--- src/rtl/quad_position_counter.sv ---
// Quadrature encoder front end: synchroniser, glitch filter, Gray-code
// decoder and a loadable up/down position counter with a sticky error flag.
module quad_position_counter #(
  parameter int WIDTH       = 32,
  parameter int SYNC_STAGES = 2,
  parameter int FILTER_LEN  = 4
) (
  input  logic             clk,
  input  logic             reset,
  input  logic             enc_a,
  input  logic             enc_b,
  input  logic             load,
  input  logic [WIDTH-1:0] data,
  input  logic             err_clr,
  output logic [WIDTH-1:0] count,
  output logic             step,
  output logic             up_down,
  output logic             err
);

  localparam int RW = (FILTER_LEN > 1) ? $clog2(FILTER_LEN) : 1;
  localparam int IW = $clog2(SYNC_STAGES + 1);

  typedef enum logic [2:0] {INIT, S00, S01, S11, S10} state_t;

  function automatic state_t state_of(input logic [1:0] v);
    case (v)
      2'b01:   return S01;
      2'b11:   return S11;
      2'b10:   return S10;
      default: return S00;
    endcase
  endfunction

  function automatic logic [1:0] code_of(input state_t st);
    case (st)
      S01:     return 2'b01;
      S11:     return 2'b11;
      S10:     return 2'b10;
      default: return 2'b00;
    endcase
  endfunction

  logic [SYNC_STAGES-1:0] sync_a_q, sync_a_d;
  logic [SYNC_STAGES-1:0] sync_b_q, sync_b_d;
  logic [1:0]             filt_q, filt_d;
  logic [1:0][RW-1:0]     run_q, run_d;
  state_t                 state_q, state_d;
  logic [IW-1:0]          init_cnt_q, init_cnt_d;
  logic [WIDTH-1:0]       count_q, count_d;
  logic                   step_q, step_d;
  logic                   up_down_q, up_down_d;
  logic                   err_q, err_d;

  logic [1:0] s;        // synchronised {a, b}
  logic [1:0] s_next;   // value s takes after this edge
  logic [1:0] cur;      // code of the current decoder state
  logic       illegal;

  assign s      = {sync_a_q[SYNC_STAGES-1], sync_b_q[SYNC_STAGES-1]};
  assign s_next = {sync_a_q[SYNC_STAGES-2], sync_b_q[SYNC_STAGES-2]};
  assign cur    = code_of(state_q);

  // Shift the raw encoder phases through the synchroniser chains.
  always_comb begin
    sync_a_d = {sync_a_q[SYNC_STAGES-2:0], enc_a};
    sync_b_d = {sync_b_q[SYNC_STAGES-2:0], enc_b};
  end

  // Per-bit glitch filter; during INIT f tracks s so the start position is adopted.
  always_comb begin
    filt_d = filt_q;
    run_d  = run_q;
    if (state_q == INIT) begin
      filt_d = s_next;
      run_d  = '0;
    end else begin
      for (int i = 0; i < 2; i++) begin
        if (s[i] == filt_q[i]) begin
          run_d[i] = '0;
        end else if (run_q[i] == RW'(FILTER_LEN - 1)) begin
          filt_d[i] = s[i];
          run_d[i]  = '0;
        end else begin
          run_d[i] = run_q[i] + RW'(1);
        end
      end
    end
  end

  // Gray-code decoder, counter update, load override and sticky error.
  always_comb begin
    state_d    = state_q;
    init_cnt_d = init_cnt_q;
    count_d    = count_q;
    step_d     = 1'b0;
    up_down_d  = up_down_q;
    err_d      = err_q;
    illegal    = 1'b0;
    if (state_q == INIT) begin
      init_cnt_d = init_cnt_q + IW'(1);
      if (init_cnt_q == IW'(SYNC_STAGES - 1)) begin
        state_d    = state_of(s_next);
        init_cnt_d = '0;
      end
    end else if (filt_q != cur) begin
      state_d = state_of(filt_q);
      if (filt_q == {cur[0], ~cur[1]}) begin
        step_d    = 1'b1;
        up_down_d = 1'b1;
        count_d   = count_q + WIDTH'(1);
      end else if (filt_q == {~cur[0], cur[1]}) begin
        step_d    = 1'b1;
        up_down_d = 1'b0;
        count_d   = count_q - WIDTH'(1);
      end else begin
        illegal = 1'b1;
      end
    end
    if (err_clr) err_d = 1'b0;
    if (illegal) err_d = 1'b1;
    if (load)    count_d = data;
  end

  // State registers with asynchronous active-low reset.
  always_ff @(posedge clk or negedge reset) begin
    if (!reset) begin
      sync_a_q   <= '0;
      sync_b_q   <= '0;
      filt_q     <= '0;
      run_q      <= '0;
      state_q    <= INIT;
      init_cnt_q <= '0;
      count_q    <= '0;
      step_q     <= 1'b0;
      up_down_q  <= 1'b0;
      err_q      <= 1'b0;
    end else begin
      sync_a_q   <= sync_a_d;
      sync_b_q   <= sync_b_d;
      filt_q     <= filt_d;
      run_q      <= run_d;
      state_q    <= state_d;
      init_cnt_q <= init_cnt_d;
      count_q    <= count_d;
      step_q     <= step_d;
      up_down_q  <= up_down_d;
      err_q      <= err_d;
    end
  end

  assign count   = count_q;
  assign step    = step_q;
  assign up_down = up_down_q;
  assign err     = err_q;

endmodule
--- config.mk ---
export PLATFORM = asap7
export DESIGN_NAME = quad_position_counter
export DESIGN_NICKNAME = d
export VERILOG_FILES = /design/src/rtl/quad_position_counter.sv
export SDC_FILE = /design/constraint.sdc
export NUM_CORES = 1
export LEC_CHECK = 0
export BUFFER_PORTS_ARGS = -buffer_cell BUFx2_ASAP7_75t_R
export CORE_UTILIZATION = 45
export CORNER = WC
export CTS_CLUSTER_DIAMETER = 5
export DETAILED_ROUTE_END_ITERATION = 10
export MAX_ROUTING_LAYER = M5
export PLACE_DENSITY = 0.73
export SETUP_SLACK_MARGIN = 50.0
export SYNTH_ARGS = -nofsm -noshare
export SYNTH_HDL_FRONTEND = slang
export SYNTH_SLANG_ARGS = --single-unit
--- constraint.sdc ---
# times in ps, capacitances in fF
create_clock -name clk -period 2680 [get_ports clk]
set_input_delay 268 -clock clk [delete_from_list [all_inputs] [get_ports clk]]
set_output_delay 268 -clock clk [all_outputs]
set_load 2 [all_outputs]
==> run_results.csv <==
group,metric,value,unit
yosys,ys_seq_area_share,26.8,%
clock_network,cts_buffers,5,
timing,final-hold-violation-count,0,
clock_network,worstSkewPairLatency,91,ps
clock_network,cts_tree,"built",
yosys,syn_avg_cell_area,0.121,sq um
timing,clock_skew,6.84,ps
critical_path,worstSetupEndpointType,"flip-flop",
grt,grt_pass1_wl,2450,microns
pwr,switching_share,49.4,%
critical_path,worstPathMaxFanout,69,
place,place_ws,1584,ps
pwr,switchingPower,80.8,uW
floorplan,die_y,14.5,microns
critical_path,endpoint,"count[26]",
critical_path,arrival,1180,ps
critical_path,startpoint,"filt_q[0]",
floorplan,rows,46,
timing,final.period_utilization,41.9,%
cells_and_area,area_growth,10.1,%
run_status,status,"finished, final reports clean",
route,num_vias,5701,
cells_and_area,finalCoreUtilization,50.2,%
clock_network,htree_num_levels,2,
route,drt-m2-wl,569,microns
route,ant_nets,0,
timing,holdWs,85.5,ps
yosys,ys_types,38,
pwr,leakage,742,nW
route,drc,0,
route,avgViaCountPerCell,7.54,
route,wl_m4,138,microns
yosys,synth_ff_type,"DFFASRHQNx1",
grt,overflow,0,
route,totalWireLength,1530,microns
pwr,intPower,82.1,uW
cells_and_area,drive_above_1_share,33.4,%
clock_network,clockBufferDepth,2,
cells_and_area,num_antenna_cells,0,
floorplan,ios,73,
route,dr.first_iter.drc_count,180,
pwr,pwr-share-clk,5.9,%
place,hpwl,1120,microns
floorplan,initial_utilization,45.7,%
timing,rsz0062_at_grt,"false",
yosys,netlist_instances,586,
critical_path,critical_path_class,"reg2reg",
route,wl_m3,781,microns
pwr,power_frac_comb,69.9,%
floorplan,dieArea,211,sq um
critical_path,required,2738,ps
timing,finalSetupViolCount,0,
pwr,p_total,164,uW
grt,grt_pass1_vias,5119,
critical_path,worstSetupStartpointType,"flip-flop",
yosys,synth_seq_cells,50,
clock_network,cts_resized,0,
critical_path,rr_worst_depth,15,
pwr,vdd_drop_max,0.608,mV
timing,final_max_slew_viol_count,0,
clock_network,clk_pin_slew,46,ps
pwr,seqPwrFrac,24.2,%
critical_path,timing.rr.end,"count[26]",
timing,slew-limit-headroom,23.8,%
cells_and_area,nFillCells,811,
yosys,synth_area,70.7,sq um
floorplan,die_w,14.5,microns
floorplan,design.core.area,155,sq um
clock_network,postCtsSetupBuffers,0,
place,gp_congestion,0.609,
grt,track_usage,11.4,%
critical_path,r2r_slack,1558,ps
yosys,synthArstFlopShare,100,%
grt,grt_start_max_net_pins,70,
timing,worst_slew_pin_slew,244,ps
route,drtPass1Iterations,3,
place,io_buffers,72,
worst_hold_path,hp-class,"reg2reg",
cells_and_area,finalNetCount,702,
clock_network,cts_root_buf,"BUFx4",
critical_path,r2r-start,"filt_q[0]",
route,routedWlPerCell,2.03,microns
clock_network,clock_sinks,50,
run,max_cap_viol_count,0,
timing,tns,0,ps
yosys,ys.warnings.count,1,
timing,layout_setup_ws,1558,ps
clock_network,hold_buffers,0,
timing,period_minus_slack,1122,ps
timing,max_freq,891,MHz
pwr,powerDensity,2100,mW/mm^2
-- worst min path at each step --
stage,startpoint,endpoint,slack (ps),depth (start not counted)
final,init_cnt_q[1],init_cnt_q[1],86,1
after global routing,init_cnt_q[1],init_cnt_q[1],92,1
after CTS,init_cnt_q[1],init_cnt_q[1],87,1
after detailed placement,init_cnt_q[1],init_cnt_q[1],86,1
after global placement,init_cnt_q[1],init_cnt_q[1],85,1
after floorplan,init_cnt_q[1],init_cnt_q[1],81,1
-- final cells by class --
cell class / instances / area [sq um] / share of cell area (%)
multi-input cells: 415 / 44.7 / 57.4
flip-flops and latches: 50 / 19.0 / 24.3
repair buffers: 78 / 5.73 / 7.36
inverters: 63 / 2.81 / 3.61
well taps: 92 / 2.68 / 3.45
tie cells: 50 / 2.19 / 2.81
clock buffers: 5 / 0.510 / 0.656
clock inverters: 3 / 0.306 / 0.393
-- metrics by stage --
stage,instance area [sq um],cells
after floorplan,72.9,635
after global placement,77.0,748
after CTS,77.8,756
final,77.8,756
after detailed placement,77.0,748
after global routing,77.8,756
-- power groups by stage --
| stage | Clock [mW] | Combinational (mW) | Sequential [mW] |
|---|---|---|---|
| 3_5_place_dp | 0 | 0.114 | 0.0399 |
| 6_report | 0.00961 | 0.114 | 0.0396 |
| 4_1_cts | 0.00976 | 0.114 | 0.0394 |
| 3_3_place_gp | 0 | 0.112 | 0.0395 |
| 5_1_grt | 0.0103 | 0.119 | 0.0405 |
| 2_1_floorplan | 0 | 0.112 | 0.0297 |
-- cells in the final DEF (no fill, tap or decap), types with 10 or more instances in the layout --
| cell | Yosys | layout |
|---|---|---|
| XNOR2x2 | 29 | 29 |
| AND3x1 | 20 | 20 |
| OA211x2 | 15 | 15 |
| BUFx2 | 52 | 77 |
| DFFASRHQNx1 | 50 | 50 |
| INVx1 | 61 | 60 |
| AND2x2 | 44 | 44 |
| AND4x1 | 33 | 33 |
| OR3x1 | 27 | 27 |
| OR4x1 | 18 | 18 |
| OAI21x1 | 10 | 10 |
| OA21x2 | 23 | 23 |
| NOR2x1 | 23 | 23 |
| NAND2x1 | 35 | 35 |
| OR5x1 | 21 | 21 |
| AO21x1 | 54 | 54 |
| TIEHIx1 | 1 | 50 |
-- cells in the mapped netlist, types with 2 or more instances --
master / instances / area share (%)
OA21x2: 23 / 3.3
AO221x1: 2 / 0.41
XOR2x2: 3 / 0.68
AO21x1: 54 / 6.7
NAND2x1: 35 / 4.3
AO32x1: 2 / 0.33
AND2x2: 44 / 5.4
OR5x1: 21 / 3.5
AOI22x1: 5 / 1.0
OR2x2: 8 / 0.99
AOI21x1: 9 / 1.5
OR3x1: 27 / 3.3
DFFASRHQNx1: 50 / 27
XNOR2x2: 29 / 6.6
AOI221x1: 2 / 0.58
AOI211x1: 6 / 1.5
NOR3x1: 2 / 0.45
OAI21x1: 10 / 1.6
BUFx2: 52 / 5.4
OA31x2: 3 / 0.93
AO22x1: 7 / 1.3
OR4x1: 18 / 2.6
NOR2x1: 23 / 2.8
AND4x1: 33 / 4.8
OA222x2: 2 / 0.49
INVx1: 61 / 3.8
OA211x2: 15 / 2.5
INVx2: 2 / 0.16
AND3x1: 20 / 2.5
BUFx3: 4 / 0.49
AND5x1: 4 / 0.66
AO31x2: 4 / 1.3
-- state kept, by name, summed over array words and instances (netlist names) --
| name | cells |
|---|---|
| sync_a_q | 2 |
| sync_b_q | 2 |
| filt_q | 2 |
| state_q | 3 |
| count | 32 |
| up_down | 1 |
| run_q | 4 |
| init_cnt_q | 2 |
| err | 1 |
| step | 1 |
-- routing by layer --
layer | GRT usage, % | vias to the layer above | part of all wire (%)
M1 | - | 2173 | -
M2 | 19.9 | 3106 | 37
M3 | 18.3 | 368 | 51
M4 | 2.27 | 54 | 9.0
M5 | 2.02 | 0 | 2.8
M6 | - | 0 | 0
M7 | - | - | 0
-- worst max-delay path: stages (launching register included) --
cell and delay [ps]:
DFFASRHQNx1 158, INVx1 59, OA211x2 75, AOI211x1 26
BUFx5 105, INVx3 97, FAx1 88, INVx1 42
OR5x1 84, OR4x1 75, AND2x2 42, OA21x2 39
OA33x2 66, OR3x1 56, AO21x1 39, AOI211x1 22
-- cells by family (layout without fill, tap and decap cells) --
family / Yosys count / after routing / share of synthesized area (%)
and+or+nand+nor: 236 / 236 / 31.6
DFF: 50 / 50 / 26.8
AOI/OAI and AO/OA: 146 / 146 / 24.0
other: 1 / 50 / 0.0618
buffers and inverters: 120 / 149 / 10.0
xor gates and xnor gates: 32 / 32 / 7.26
adders and majority gates: 1 / 1 / 0.289
No activity file was read; power rests on OpenSTA's default activity.
